## src/rtl/sdram_pkg.sv

```systemverilog
// Shared types and constants for the SDRAM port arbiter: FSM encoding, address field layout, defaults.
// Pure declarations, no logic.
package sdram_pkg;

    localparam int ADR_W           = 24;
    localparam int DATA_W          = 16;
    localparam int TIMEOUT_DEFAULT = 1023;

    // Address layout {bank, row, col}
    localparam int BANK_HI = 23;
    localparam int BANK_LO = 22;
    localparam int ROW_HI  = 21;
    localparam int ROW_LO  = 9;
    localparam int COL_HI  = 8;
    localparam int COL_LO  = 0;

    typedef enum logic [1:0] {
        IDLE  = 2'd0,
        ISSUE = 2'd1,
        WAIT  = 2'd2,
        DONE  = 2'd3
    } arb_state_t;

    // Request captured at grant time and replayed to the controller
    typedef struct packed {
        logic              we;
        logic [ADR_W-1:0]  adr;
        logic [DATA_W-1:0] wdata;
    } hold_t;

    function automatic logic [1:0] adr_bank(input logic [ADR_W-1:0] adr);
        return adr[BANK_HI:BANK_LO];
    endfunction

endpackage

```

## src/rtl/sdram_port_arbiter_if.sv

```systemverilog
// Bundle of the two client ports plus the controller trigger/busy side of the arbiter.
// master = arbiter view, slave = clients and controller view.
interface sdram_port_arbiter_if;
    import sdram_pkg::*;

    logic              P0_REQ, P1_REQ;
    logic              P0_WE, P1_WE;
    logic [ADR_W-1:0]  P0_ADR, P1_ADR;
    logic [DATA_W-1:0] P0_WDATA, P1_WDATA;
    logic              P0_ACK, P1_ACK;
    logic [DATA_W-1:0] P0_RDATA, P1_RDATA;
    logic              P0_ERR, P1_ERR;

    logic              RD_TRIG, WT_TRIG;
    logic [ADR_W-1:0]  RD_ADR, WT_ADR;
    logic [DATA_W-1:0] WT_DATA;
    logic              RD_BUSY, WT_BUSY;
    logic [DATA_W-1:0] RD_DATA;

    modport master (
        input  P0_REQ, P1_REQ, P0_WE, P1_WE, P0_ADR, P1_ADR, P0_WDATA, P1_WDATA,
        input  RD_BUSY, WT_BUSY, RD_DATA,
        output P0_ACK, P1_ACK, P0_RDATA, P1_RDATA, P0_ERR, P1_ERR,
        output RD_TRIG, WT_TRIG, RD_ADR, WT_ADR, WT_DATA
    );

    modport slave (
        output P0_REQ, P1_REQ, P0_WE, P1_WE, P0_ADR, P1_ADR, P0_WDATA, P1_WDATA,
        output RD_BUSY, WT_BUSY, RD_DATA,
        input  P0_ACK, P1_ACK, P0_RDATA, P1_RDATA, P0_ERR, P1_ERR,
        input  RD_TRIG, WT_TRIG, RD_ADR, WT_ADR, WT_DATA
    );

endinterface

```

## src/rtl/rr_grant2.sv

```systemverilog
// Two-way round-robin grant, combinational (zero latency); the port not granted last wins a tie.
// No backpressure: a grant is produced whenever any request is present.
module rr_grant2 (
    input  logic [1:0] req,
    input  logic       last,
    output logic [1:0] grant
);

    always_comb begin
        grant = 2'b00;
        if (req[0] && (!req[1] || last)) begin
            grant = 2'b01;
        end else if (req[1]) begin
            grant = 2'b10;
        end
    end

endmodule

```

## src/rtl/sdram_port_arbiter.sv

```systemverilog
// Two-port round-robin front end for an SDRAM controller; >=4 cycles per transaction plus controller busy time.
// Clients hold REQ until ACK/ERR; the trigger is held until the controller raises BUSY or TIMEOUT expires.
module sdram_port_arbiter
    import sdram_pkg::*;
#(
    parameter int TIMEOUT = TIMEOUT_DEFAULT
) (
    input  logic CLK,
    input  logic RST,
    sdram_port_arbiter_if.master bus
);

    arb_state_t        state_q, state_d;
    logic [1:0]        req, grant, err_q;
    logic              gnt_q, last_q;
    logic              busy_sel, timeout_hit, can_grant;
    hold_t             hold_q;
    logic [15:0]       cnt_q;
    logic [DATA_W-1:0] rdata0_q, rdata1_q;

    assign req         = {bus.P1_REQ, bus.P0_REQ};
    assign busy_sel    = hold_q.we ? bus.WT_BUSY : bus.RD_BUSY;
    assign timeout_hit = (cnt_q + 16'd1) == 16'(TIMEOUT);
    // The cycle carrying ERR must not re-grant, same as the DONE cycle carrying ACK
    assign can_grant   = (grant != 2'b00) && (err_q == 2'b00);

    rr_grant2 u_rr_grant2 (
        .req   (req),
        .last  (last_q),
        .grant (grant)
    );

    always_ff @(posedge CLK or posedge RST) begin
        if (RST) begin
            state_q <= IDLE;
        end else begin
            state_q <= state_d;
        end
    end

    always_comb begin
        state_d = state_q;
        case (state_q)
            IDLE:    if (can_grant) state_d = ISSUE;
            ISSUE: begin
                if (busy_sel) begin
                    state_d = WAIT;
                end else if (timeout_hit) begin
                    state_d = IDLE;
                end
            end
            WAIT:    if (!busy_sel) state_d = DONE;
            DONE:    state_d = IDLE;
            default: state_d = IDLE;
        endcase
    end

    always_comb begin
        bus.RD_TRIG = 1'b0;
        bus.WT_TRIG = 1'b0;
        bus.RD_ADR  = '0;
        bus.WT_ADR  = '0;
        bus.WT_DATA = '0;
        bus.P0_ACK  = 1'b0;
        bus.P1_ACK  = 1'b0;
        if (state_q == ISSUE) begin
            if (hold_q.we) begin
                bus.WT_TRIG = 1'b1;
                bus.WT_ADR  = hold_q.adr;
                bus.WT_DATA = hold_q.wdata;
            end else begin
                bus.RD_TRIG = 1'b1;
                bus.RD_ADR  = hold_q.adr;
            end
        end
        if (state_q == DONE) begin
            bus.P0_ACK = !gnt_q;
            bus.P1_ACK = gnt_q;
        end
    end

    always_ff @(posedge CLK or posedge RST) begin
        if (RST) begin
            gnt_q    <= 1'b0;
            last_q   <= 1'b1;
            hold_q   <= '0;
            cnt_q    <= '0;
            err_q    <= 2'b00;
            rdata0_q <= '0;
            rdata1_q <= '0;
        end else begin
            err_q <= 2'b00;
            if (state_q == IDLE && can_grant) begin
                gnt_q  <= grant[1];
                last_q <= grant[1];
                hold_q <= grant[1] ? {bus.P1_WE, bus.P1_ADR, bus.P1_WDATA}
                                   : {bus.P0_WE, bus.P0_ADR, bus.P0_WDATA};
                cnt_q  <= '0;
            end
            if (state_q == ISSUE) begin
                cnt_q <= cnt_q + 16'd1;
                if (!busy_sel && timeout_hit) begin
                    err_q <= gnt_q ? 2'b10 : 2'b01;
                end
            end
            // Read data is captured on the same edge that raises ACK
            if (state_q == WAIT && !busy_sel && !hold_q.we) begin
                if (gnt_q) begin
                    rdata1_q <= bus.RD_DATA;
                end else begin
                    rdata0_q <= bus.RD_DATA;
                end
            end
        end
    end

    assign bus.P0_ERR   = err_q[0];
    assign bus.P1_ERR   = err_q[1];
    assign bus.P0_RDATA = rdata0_q;
    assign bus.P1_RDATA = rdata1_q;

endmodule
```

## src/flat_wrapper.sv

```systemverilog
// flat-port wrapper written by rule: the top's interface ports become plain ports
module sdram_port_arbiter_flat import sdram_pkg::*;
#(
    parameter int TIMEOUT = TIMEOUT_DEFAULT
)
  (CLK, RST, bus_P0_REQ, bus_P1_REQ, bus_P0_WE, bus_P1_WE, bus_P0_ADR, bus_P1_ADR, bus_P0_WDATA, bus_P1_WDATA, bus_RD_BUSY, bus_WT_BUSY, bus_RD_DATA, bus_P0_ACK, bus_P1_ACK, bus_P0_RDATA, bus_P1_RDATA, bus_P0_ERR, bus_P1_ERR, bus_RD_TRIG, bus_WT_TRIG, bus_RD_ADR, bus_WT_ADR, bus_WT_DATA);
  sdram_port_arbiter_if bus_i ();
  input  logic CLK;
  input  logic RST;
  input wire logic [$bits(bus_i.P0_REQ)-1:0] bus_P0_REQ;
  input wire logic [$bits(bus_i.P1_REQ)-1:0] bus_P1_REQ;
  input wire logic [$bits(bus_i.P0_WE)-1:0] bus_P0_WE;
  input wire logic [$bits(bus_i.P1_WE)-1:0] bus_P1_WE;
  input wire logic [$bits(bus_i.P0_ADR)-1:0] bus_P0_ADR;
  input wire logic [$bits(bus_i.P1_ADR)-1:0] bus_P1_ADR;
  input wire logic [$bits(bus_i.P0_WDATA)-1:0] bus_P0_WDATA;
  input wire logic [$bits(bus_i.P1_WDATA)-1:0] bus_P1_WDATA;
  input wire logic [$bits(bus_i.RD_BUSY)-1:0] bus_RD_BUSY;
  input wire logic [$bits(bus_i.WT_BUSY)-1:0] bus_WT_BUSY;
  input wire logic [$bits(bus_i.RD_DATA)-1:0] bus_RD_DATA;
  output wire logic [$bits(bus_i.P0_ACK)-1:0] bus_P0_ACK;
  output wire logic [$bits(bus_i.P1_ACK)-1:0] bus_P1_ACK;
  output wire logic [$bits(bus_i.P0_RDATA)-1:0] bus_P0_RDATA;
  output wire logic [$bits(bus_i.P1_RDATA)-1:0] bus_P1_RDATA;
  output wire logic [$bits(bus_i.P0_ERR)-1:0] bus_P0_ERR;
  output wire logic [$bits(bus_i.P1_ERR)-1:0] bus_P1_ERR;
  output wire logic [$bits(bus_i.RD_TRIG)-1:0] bus_RD_TRIG;
  output wire logic [$bits(bus_i.WT_TRIG)-1:0] bus_WT_TRIG;
  output wire logic [$bits(bus_i.RD_ADR)-1:0] bus_RD_ADR;
  output wire logic [$bits(bus_i.WT_ADR)-1:0] bus_WT_ADR;
  output wire logic [$bits(bus_i.WT_DATA)-1:0] bus_WT_DATA;
  assign bus_i.P0_REQ = bus_P0_REQ;
  assign bus_i.P1_REQ = bus_P1_REQ;
  assign bus_i.P0_WE = bus_P0_WE;
  assign bus_i.P1_WE = bus_P1_WE;
  assign bus_i.P0_ADR = bus_P0_ADR;
  assign bus_i.P1_ADR = bus_P1_ADR;
  assign bus_i.P0_WDATA = bus_P0_WDATA;
  assign bus_i.P1_WDATA = bus_P1_WDATA;
  assign bus_i.RD_BUSY = bus_RD_BUSY;
  assign bus_i.WT_BUSY = bus_WT_BUSY;
  assign bus_i.RD_DATA = bus_RD_DATA;
  assign bus_P0_ACK = bus_i.P0_ACK;
  assign bus_P1_ACK = bus_i.P1_ACK;
  assign bus_P0_RDATA = bus_i.P0_RDATA;
  assign bus_P1_RDATA = bus_i.P1_RDATA;
  assign bus_P0_ERR = bus_i.P0_ERR;
  assign bus_P1_ERR = bus_i.P1_ERR;
  assign bus_RD_TRIG = bus_i.RD_TRIG;
  assign bus_WT_TRIG = bus_i.WT_TRIG;
  assign bus_RD_ADR = bus_i.RD_ADR;
  assign bus_WT_ADR = bus_i.WT_ADR;
  assign bus_WT_DATA = bus_i.WT_DATA;
  sdram_port_arbiter #(.TIMEOUT(TIMEOUT)) u_core (.CLK(CLK), .RST(RST), .bus(bus_i));
endmodule
```

## config.mk

```make
export PLATFORM = ihp-sg13g2
export DESIGN_NAME = sdram_port_arbiter_flat
export DESIGN_NICKNAME = d
export VERILOG_FILES = /design/src/rtl/sdram_pkg.sv /design/src/rtl/sdram_port_arbiter_if.sv /design/src/rtl/rr_grant2.sv /design/src/rtl/sdram_port_arbiter.sv /design/src/flat_wrapper.sv
export SDC_FILE = /design/constraint.sdc
export NUM_CORES = 1
export LEC_CHECK = 0
export BUFFER_PORTS_ARGS = -buffer_cell sg13g2_buf_1
export CORE_ASPECT_RATIO = 0.75
export CORE_UTILIZATION = 50
export DETAILED_ROUTE_END_ITERATION = 8
export PLACE_DENSITY_LB_ADDON = 0.05
export REMOVE_ABC_BUFFERS = 1
export SYNTH_ARGS = -nofsm -noshare
export SYNTH_HDL_FRONTEND = slang
export SYNTH_HIERARCHICAL = 1
export SYNTH_SLANG_ARGS = --single-unit
export TNS_END_PERCENT = 1
```

## constraint.sdc

```tcl
create_clock -name CLK -period 2.35 [get_ports CLK]
set_input_delay 0.235 -clock CLK [delete_from_list [all_inputs] [get_ports CLK]]
set_output_delay 0.235 -clock CLK [all_outputs]
set_load 0.005 [all_outputs]
```

==> results of run 1 <==
path summary, 6_finish.rpt:
check / cells after the start / startpoint / endpoint / slack, ps
worst max register to register: 9 / u_core/last_q / u_core/hold_q[27] / 720
worst min register to register: 2 / u_core/hold_q[6] / u_core/hold_q[6] / 280
worst max-delay path: 6 / u_core/state_q[0] / bus_RD_ADR[6] / 480
min in group asynchronous: 2 / RST / u_core/bus.P1_RDATA[4] / 320
max in group asynchronous: 5 / RST / u_core/hold_q[12] / 1310
worst min-delay path: 2 / bus_RD_DATA[1] / u_core/bus.P0_RDATA[1] / 140
logic make-up (layout without fill, tap and decap cells):
group / after synthesis / in the layout / synth area share
buffers and inverters: 53 / 292 / 0.0561
muxes: 33 / 33 / 0.0683
xor gates and xnor gates: 3 / 3 / 0.00497
DFF: 95 / 95 / 0.531
and+or+nand+nor: 206 / 206 / 0.209
AOI/OAI and AO/OA: 123 / 123 / 0.131
registers in the layout (all words and copies together) (netlist names):
| name | cells |
|---|---|
| u_core/hold_q | 41 |
| u_core/bus.P1_RDATA | 16 |
| u_core/cnt_q | 16 |
| u_core/gnt_q | 1 |
| u_core/bus.P0_RDATA | 16 |
| u_core/state_q | 2 |
| u_core/last_q | 1 |
| u_core/err_q | 2 |
cells in the final DEF, fill, tap and decap left out, types with 3 or more instances in the layout:
| cell type | netlist | final |
|---|---|---|
| a21o_1 | 7 | 7 |
| nor2_1 | 7 | 7 |
| nand2b_1 | 4 | 4 |
| nand3_1 | 10 | 10 |
| o21ai_1 | 67 | 67 |
| xor2_1 | 3 | 3 |
| a21oi_1 | 48 | 48 |
| mux2_1 | 33 | 33 |
| nand2_1 | 52 | 52 |
| nor2b_1 | 44 | 44 |
| buf_1 | 28 | 265 |
| nand4_1 | 3 | 3 |
| inv_1 | 6 | 7 |
| and4_1 | 6 | 6 |
| and2_1 | 69 | 69 |
| and3_1 | 3 | 3 |
| dfrbpq_1 | 95 | 95 |
| nor3_1 | 3 | 3 |
| buf_16 | 0 | 16 |
final cells by class:
class	count	share of cell area
Clock inverter	1	0.000494
Timing Repair Buffer	268	0.178
Inverter	6	0.00296
Clock buffer	17	0.0680
Sequential cell	95	0.422
Multi-Input combinational cell	365	0.329
stage by stage:
stage | cells | hold WS, ps | setup TNS (ps)
2_1_floorplan | 466 | 262 | -126590
3_3_place_gp | 734 | 272 | 0
3_5_place_dp | 734 | 279 | 0
4_1_cts | 752 | 126 | 0
5_1_grt | 752 | 128 | 0
6_report | 752 | 145 | 0
per-layer routing:
layer	global-route usage	part of all wire
Metal3	0.159	0.47
Metal2	0.234	0.52
Metal4	0	0.012
Metal5	0	0
power breakdown:
part | switching (mW) | internal, mW
clock | 0.472 | 1.02
sequential | 0.263 | 3.08
combinational | 0.811 | 0.667
==> flow_summary.yaml, run 1 <==
final_layout:
  drive_gt1_frac: 0.0306
  fillers: 838
  antennaDiodeCount: 0
  areaGrowthSynthToFinish_pct: 25.7
  design_area_um2: 11000
  seq_area_um2: 4650
  num-nets-final: 857
  multiInputGateArea_um2: 3620
  utilization: 0.659
setup_path:
  crit_arrival_ps: 1630
  critPathMaxFanout: 8
  max_stage_delay_ps: 260
  required_ps: 2120
  critPathLaunchType: "flop"
  cp.buffers_inverters: 3
  criticalPathCategory: "reg2out"
  critPathSlowestCell: "nor2_1"
  critPathCaptureType: "output port"
  crit_path_cell_trace: "nand2b_1 -> nor2_1 -> buf_1 -> buf_1 -> and2_1 -> buf_1"
  crit_top_cell: "buf_1"
  cp_top_family: "simple AND/OR/NAND/NOR gates"
placed_design:
  post-dp-hpwl_um: 16400
  finalWeightedCongestion: 0.597
  placed_cell_area_um2: 10300
  portBuffers: 205
  place_ws_ps: 670
detailed_routing:
  dr.pass1.iters: 4
  wl_metal2_um: 10500
  drtAntennaViolNets: 0
  metal4_length_um: 246
  wire_per_inst_um: 26.7
  dr_wl_metal3_um: 9330
  vias: 4258
  via_per_inst: 5.66
  totalWireLength_um: 20100
  drt-initial-drc-count: 178
  remaining_drc_errors: 0
global_route:
  antenna_found_initial: 0
  grt_pass1_vias: 4499
  grt_max_degree: 17
  gr-total-overflow: 0
  grt_pass1_wl_um: 30700
  gr-usage-all-layers: 0.0959
cts:
  cts_max_level: 4
  root_buffer: "buf_8"
  cts_sinks: 95
  cts_tree: "done"
  cts_setup_buffers: 0
  cts_resized: 0
  path_clk_slew_ps: 30
  clock_latency_ps: 290
  clock_path_buffers: 2
  cts_hold_buffers: 0
  cts_buffers: 17
yosys:
  syn_area_um2: 8770
  ys_seq_area_frac: 0.531
  ys_types: 25
  yosys.area.top_type: "dfrbpq_1"
  yosysWarningCount: 5
  ys_top_cells_by_area: "dfrbpq_1 (53%), and2_1 (7.1%), o21ai_1 (6.9%)"
  yosysMostFrequentCell: "dfrbpq_1"
  synth.top_cell.area_share: 0.531
  synth_flop_cell: "dfrbpq_1"
  synthTopCellsByCount: "dfrbpq_1 (95), and2_1 (69), o21ai_1 (67), nand2_1 (52), a21oi_1 (48)"
  ys_ff_latch: 95
  netlist_instances: 513
  avgSynthCellArea_um2: 17.1
die:
  dieArea_um2: 28100
  rows: 29
  dieHeight_um: 150
  floorplan.initialDensity: 0.524
  taps: 0
  coreArea_um2: 16700
  io_pins: 206
  die_w_um: 188
min_path:
  hp-class: "in2reg"
pwr:
  vdd.ir_drop.worst_mv: 9.03
  p_per_area_nw_per_um2: 573
  p_leak_nw: 426
  fin_total_pwr_mw: 6.32
run_status:
  status: "finished, violations left"
  violations: "fanout limit"
timing:
  setup_violations: 0
  skew_ps: 8.85
  worst_slew_pin_slew_ps: 317
  rsz0062_at_grt: "no"
  finalHoldViolCount: 0
  fin_crit_sh: 0.796
  drv_fanout: 1
  min_period_ps: 1870
  maxSlewViolCount: 0
  setup_slack_ps: 480
  slew-limit-headroom: 0.873
  fmax_mhz: 535
run:
  maxCapViolCount: 0
Note: power is estimated with default switching activity, not from simulation.
==> inputs of run 2 (changes only) <==
==> constraint.sdc (replaced) <==
create_clock -name CLK -period 1.8 [get_ports CLK]
set_input_delay 0.18 -clock CLK [delete_from_list [all_inputs] [get_ports CLK]]
set_output_delay 0.18 -clock CLK [all_outputs]
set_load 0.005 [all_outputs]
==> run 2 against run 1 <==
Effect of this change:
- the run still ends with fanout limit unresolved
- worst hold slack lost 61 ps
- clock power grew 30%
- sequential share of layout area shrank 0.15 points
- via count shrank 1.9%
- critical path depth is the same
- wire length shrank 4.5%
- first-iteration DRC count grew 15%
- critical endpoint is now bus_WT_ADR[9]
- highest routed layer unchanged
==> flow_summary.yaml, run 2 (synthesized netlist as in run 1, its figures left out) <==
cts:
  clock_path_buffers: 2
  cts_sinks: 95
  cts_buffers: 17
  clock_latency_ps: 300
  root_buffer: "buf_8"
  path_clk_slew_ps: 30
  cts_max_level: 4
  cts_tree: "done"
  cts_hold_buffers: 0
timing:
  maxSlewViolCount: 0
  min_period_ps: 1590
  worst_slew_pin_slew_ps: 244
  fin_crit_sh: 0.883
  drv_fanout: 1
  holdWs_ps: 84.2
  skew_ps: 6.15
  setup_violations: 0
  setup-tns-final_ps: 0
  rsz0062_at_grt: "no"
  finalHoldViolCount: 0
  fmax_mhz: 629
  slew-limit-headroom: 0.903
pwr:
  p_sw_frac: 0.240
  p_leak_nw: 424
  cellInternalPower_mw: 6.25
  p_per_area_nw_per_um2: 744
  fin_total_pwr_mw: 8.23
  clkPwrFrac: 0.235
  comb_power_share: 0.235
  switchingPower_mw: 1.98
  vdd.ir_drop.worst_mv: 8.35
  pwr-share-seq: 0.530
die:
  floorplan.initialDensity: 0.524
  rows: 29
  die_w_um: 188
  dieArea_um2: 28100
  dieHeight_um: 150
  coreArea_um2: 16700
  io_pins: 206
  taps: 0
final_layout:
  stdcell_count: 756
  top_register: "u_core/hold_q"
  num-nets-final: 861
  areaGrowthSynthToFinish_pct: 26.1
  final_cell_mix: "buf_1 (266), dfrbpq_1 (95), and2_1 (69), o21ai_1 (67), nand2_1 (52)"
  antennaDiodeCount: 0
  largest_reg_flops: 41
  drive_gt1_frac: 0.0357
  design_area_um2: 11100
  layout_commonest_cell: "buf_1"
placed_design:
  portBuffers: 205
  post-dp-hpwl_um: 16000
  placed_cell_area_um2: 10300
  finalWeightedCongestion: 0.590
  place_inst: 738
setup_path:
  criticalPathCategory: "reg2out"
  crit_path_cell_trace: "nor2b_1 -> and2_1 -> buf_1 -> buf_1 -> and2_1 -> buf_1"
  crit_arrival_ps: 1410
  required_ps: 1620
  crit_top_cell: "buf_1"
  max_stage_delay_ps: 230
  critPathCaptureType: "output port"
  critPathSlowestCell: "dfrbpq_1"
  critPathMaxFanout: 8
  critPathLaunchType: "flop"
run_status:
  violations: "fanout limit"
  status: "finished, violations left"
global_route:
  grt_max_degree: 17
  gr-total-overflow: 0
  antenna_found_initial: 0
  grt_pass1_vias: 4476
  grt_pass1_wl_um: 29700
  gr-usage-all-layers: 0.0929
detailed_routing:
  vias: 4179
  drtAntennaViolNets: 0
  dr.pass1.iters: 4
  remaining_drc_errors: 0
  wire_per_inst_um: 25.3
  drt-initial-drc-count: 204
  totalWireLength_um: 19100
  via_per_inst: 5.53
run:
  maxCapViolCount: 0
min_path:
  hp-class: "in2reg"
run 2: through the flow:
| stage | setup slack, ps | utilization |
|---|---|---|
| 4_1_cts | 101 | 0.661 |
| 6_report | 210 | 0.661 |
| 2_1_floorplan | -2900 | - |
| 5_1_grt | 48.9 | 0.661 |
| 3_3_place_gp | 511 | 0.615 |
| 3_5_place_dp | 449 | 0.615 |
run 2: path summary, 6_finish.rpt:
| kind | start | slack [ps] | cells after the start | to |
|---|---|---|---|---|
| max reg2reg | u_core/cnt_q[0] | 440 | 6 | u_core/state_q[0] |
| max | u_core/state_q[0] | 210 | 6 | bus_WT_ADR[9] |
| min in group asynchronous | RST | 170 | 2 | u_core/bus.P0_RDATA[6] |
| min | bus_RD_DATA[1] | 80 | 2 | u_core/bus.P1_RDATA[1] |
| max in group asynchronous | RST | 1090 | 4 | u_core/hold_q[11] |
| min reg2reg | u_core/hold_q[3] | 280 | 2 | u_core/hold_q[3] |
run 2: critical path, delay by kind of cell, from the launching register on:
family	cells	cell delay, ps
buffers and inverters	3	400
flip-flops	1	230
AND/OR/NAND/NOR	3	470
run 2: layout make-up:
| cell class | instances | area, um^2 |
|---|---|---|
| clock buffers | 17 | 749 |
| fillers | 834 | 5680 |
| flip-flops and latches | 95 | 4650 |
| repair buffers | 272 | 1990 |
| inverters | 6 | 32.7 |
| multi-input cells | 365 | 3630 |
| clock inverters | 1 | 5.44 |
run 2: power by group through the flow:
| stage | clock network, mW | registers, mW | logic (mW) |
|---|---|---|---|
| after floorplan | 0 | 4.31 | 1.18 |
| after global placement | 0 | 4.36 | 1.91 |
| after detailed placement | 0 | 4.39 | 1.95 |
| after CTS | 1.96 | 4.37 | 1.96 |
| after global routing | 2.03 | 4.44 | 2.20 |
| final | 1.93 | 4.36 | 1.93 |
run 2: timing repair:
| action | 4_1_cts | 5_1_grt |
|---|---|---|
| setup endpoints to repair | 0 | 8 |
| setup buffers | 0 | 0 |
| gates resized for setup | 0 | 1 |
| hold endpoints to repair | 0 | 0 |
run 2: layer usage:
layer	vias up	routed length [um]	part of all wire	track usage
Metal2	1855	9930	0.52	0.228
Metal3	35	9000	0.47	0.153
Metal5	-	0	0	0
Metal1	2289	-	-	-
Metal4	0	214	0.011	0
==> inputs of run 3 (changes only) <==
--- a/config.mk
+++ b/config.mk
@@ -9,7 +9,7 @@
 export CORE_ASPECT_RATIO = 0.75
 export CORE_UTILIZATION = 50
 export DETAILED_ROUTE_END_ITERATION = 8
-export PLACE_DENSITY_LB_ADDON = 0.05
+export PLACE_DENSITY_LB_ADDON = 0.1
 export REMOVE_ABC_BUFFERS = 1
 export SYNTH_ARGS = -nofsm -noshare
 export SYNTH_HDL_FRONTEND = slang
==> run 3 against run 2 <==
Effect of this change:
- clock skew increased by 2.2 ps
- sequential power increased by 0.9%
- via count increased by 2.2%
- sequential share of layout area about the same
- maximum frequency decreased by 2.2%
- register-to-register slack got worse by 150 ps
- the run still ends with fanout limit unresolved
- worst setup slack got worse by 36 ps
- largest cell class unchanged
- final cell count increased by 0.13%
==> flow_summary.yaml, run 3 (synthesized netlist as in run 1, its figures left out) <==
setup_path:
  max_stage_delay_ps: 250
  critPathSlowestCell: "and2_1"
  critPathLaunchType: "flop"
  required_ps: 1620
  critPathCaptureType: "output port"
  rr_worst_depth: 10
  crit_path_cell_trace: "nor2b_1 -> and2_1 -> buf_2 -> buf_1 -> and2_1 -> buf_1"
  criticalPathCategory: "reg2out"
  crit_arrival_ps: 1450
  critPathMaxFanout: 8
timing:
  fin_crit_sh: 0.903
  setup_violations: 0
  holdWs_ps: 86.7
  rsz0062_at_grt: "no"
  min_period_ps: 1630
  worst_slew_pin_slew_ps: 298
  setup-tns-final_ps: 0
  maxSlewViolCount: 0
  slew-limit-headroom: 0.881
  skew_ps: 8.32
  finalHoldViolCount: 0
  drv_fanout: 1
  fmax_mhz: 615
pwr:
  comb_power_share: 0.233
  p_leak_nw: 426
  pwr-share-seq: 0.532
  vdd.ir_drop.worst_mv: 11.4
  switchingPower_mw: 2.04
  fin_total_pwr_mw: 8.27
  p_per_area_nw_per_um2: 748
  clkPwrFrac: 0.235
  cellInternalPower_mw: 6.23
  p_sw_frac: 0.246
final_layout:
  final_cell_mix: "buf_1 (267), dfrbpq_1 (95), and2_1 (69), o21ai_1 (67), nand2_1 (52)"
  utilization: 0.661
  areaGrowthSynthToFinish_pct: 26.1
  drive_gt1_frac: 0.0357
  num-nets-final: 862
  largest_reg_flops: 41
  layout_commonest_cell: "buf_1"
  fillers: 825
  antennaDiodeCount: 0
  top_register: "u_core/hold_q"
  stdcell_count: 757
run_status:
  violations: "fanout limit"
  status: "finished, violations left"
global_route:
  grt_max_degree: 17
  antenna_found_initial: 0
  gr-usage-all-layers: 0.0966
  grt_pass1_wl_um: 31000
  gr-total-overflow: 0
  grt_pass1_vias: 4563
detailed_routing:
  totalWireLength_um: 20100
  wire_per_inst_um: 26.6
  dr.pass1.iters: 4
  remaining_drc_errors: 0
  drtAntennaViolNets: 0
  vias: 4273
  drt-initial-drc-count: 244
  via_per_inst: 5.64
min_path:
  hp-class: "in2reg"
  min_path_cells: 2
cts:
  cts_sinks: 95
  clock_latency_ps: 300
  clock_path_buffers: 2
  root_buffer: "buf_8"
  cts_tree: "done"
  path_clk_slew_ps: 30
  cts_max_level: 4
  cts_buffers: 17
placed_design:
  portBuffers: 205
  place_inst: 739
  finalWeightedCongestion: 0.597
  post-dp-hpwl_um: 16400
die:
  dieHeight_um: 150
  die_w_um: 188
  floorplan.initialDensity: 0.524
  coreArea_um2: 16700
  taps: 0
  dieArea_um2: 28100
  rows: 29
  io_pins: 206
run:
  maxCapViolCount: 0
[run 3: cell count changes in the layout (fill, tap and decap cells not counted), sizes merged]
cell  previous run  this run
buf            289       290
[run 3: stage by stage]
stage | instance area [um^2] | setup WS, ps
after floorplan | 8310 | -2900
after global placement | 10300 | 391
after detailed placement | 10300 | 278
after CTS | 11100 | 105
after global routing | 11100 | 69.4
final | 11100 | 175
[run 3: worst paths after layout]
path	slack [ps]	from	endpoint
max	170	u_core/state_q[0]	bus_WT_ADR[10]
min	90	bus_RD_DATA[8]	u_core/bus.P0_RDATA[8]
max reg2reg	290	u_core/last_q	u_core/hold_q[37]
min reg2reg	280	u_core/hold_q[11]	u_core/hold_q[11]
max in group asynchronous	1010	RST	u_core/hold_q[9]
min in group asynchronous	220	RST	u_core/bus.P1_RDATA[7]
[run 3: per-layer routing]
metal / track usage / share of wire / wire length [um] / up-vias
Metal5: 0 / 0.00065 / 13 / -
Metal4: 0.00345 / 0.021 / 418 / 6
Metal2: 0.230 / 0.50 / 10100 / 1911
Metal3: 0.162 / 0.47 / 9560 / 76
Metal1: - / - / - / 2280
[run 3: what timing repair did]
item | CTS | global route
setup endpoints to repair | 0 | 8
gates resized for setup | 0 | 1
hold buffers | 0 | 0
endpoints found under the hold margin | 0 | 0
setup buffers | 0 | 0
[run 3: final cells by class]
class | count | area (um^2) | share of cell area
multi-input combinational | 365 | 3630 | 0.328
timing repair buffer | 273 | 1990 | 0.180
clock inverter | 1 | 5.44 | 0.000492
inverter | 6 | 32.7 | 0.00295
sequential | 95 | 4650 | 0.421
clock buffer | 17 | 749 | 0.0678
[run 3: critical path: cells and delay by family (launching register included)]
kind / cells / cell delay [ps]
and+or+nand+nor: 3 / 510
DFF: 1 / 230
buffers and inverters: 3 / 420
[run 3: power groups by stage]
stage	clock network [mW]	registers [mW]	logic, mW
after floorplan	0	4.31	1.18
after global placement	0	4.39	1.85
after detailed placement	0	4.42	1.93
after CTS	1.97	4.41	1.94
after global routing	2.05	4.48	2.18
final	1.95	4.40	1.92
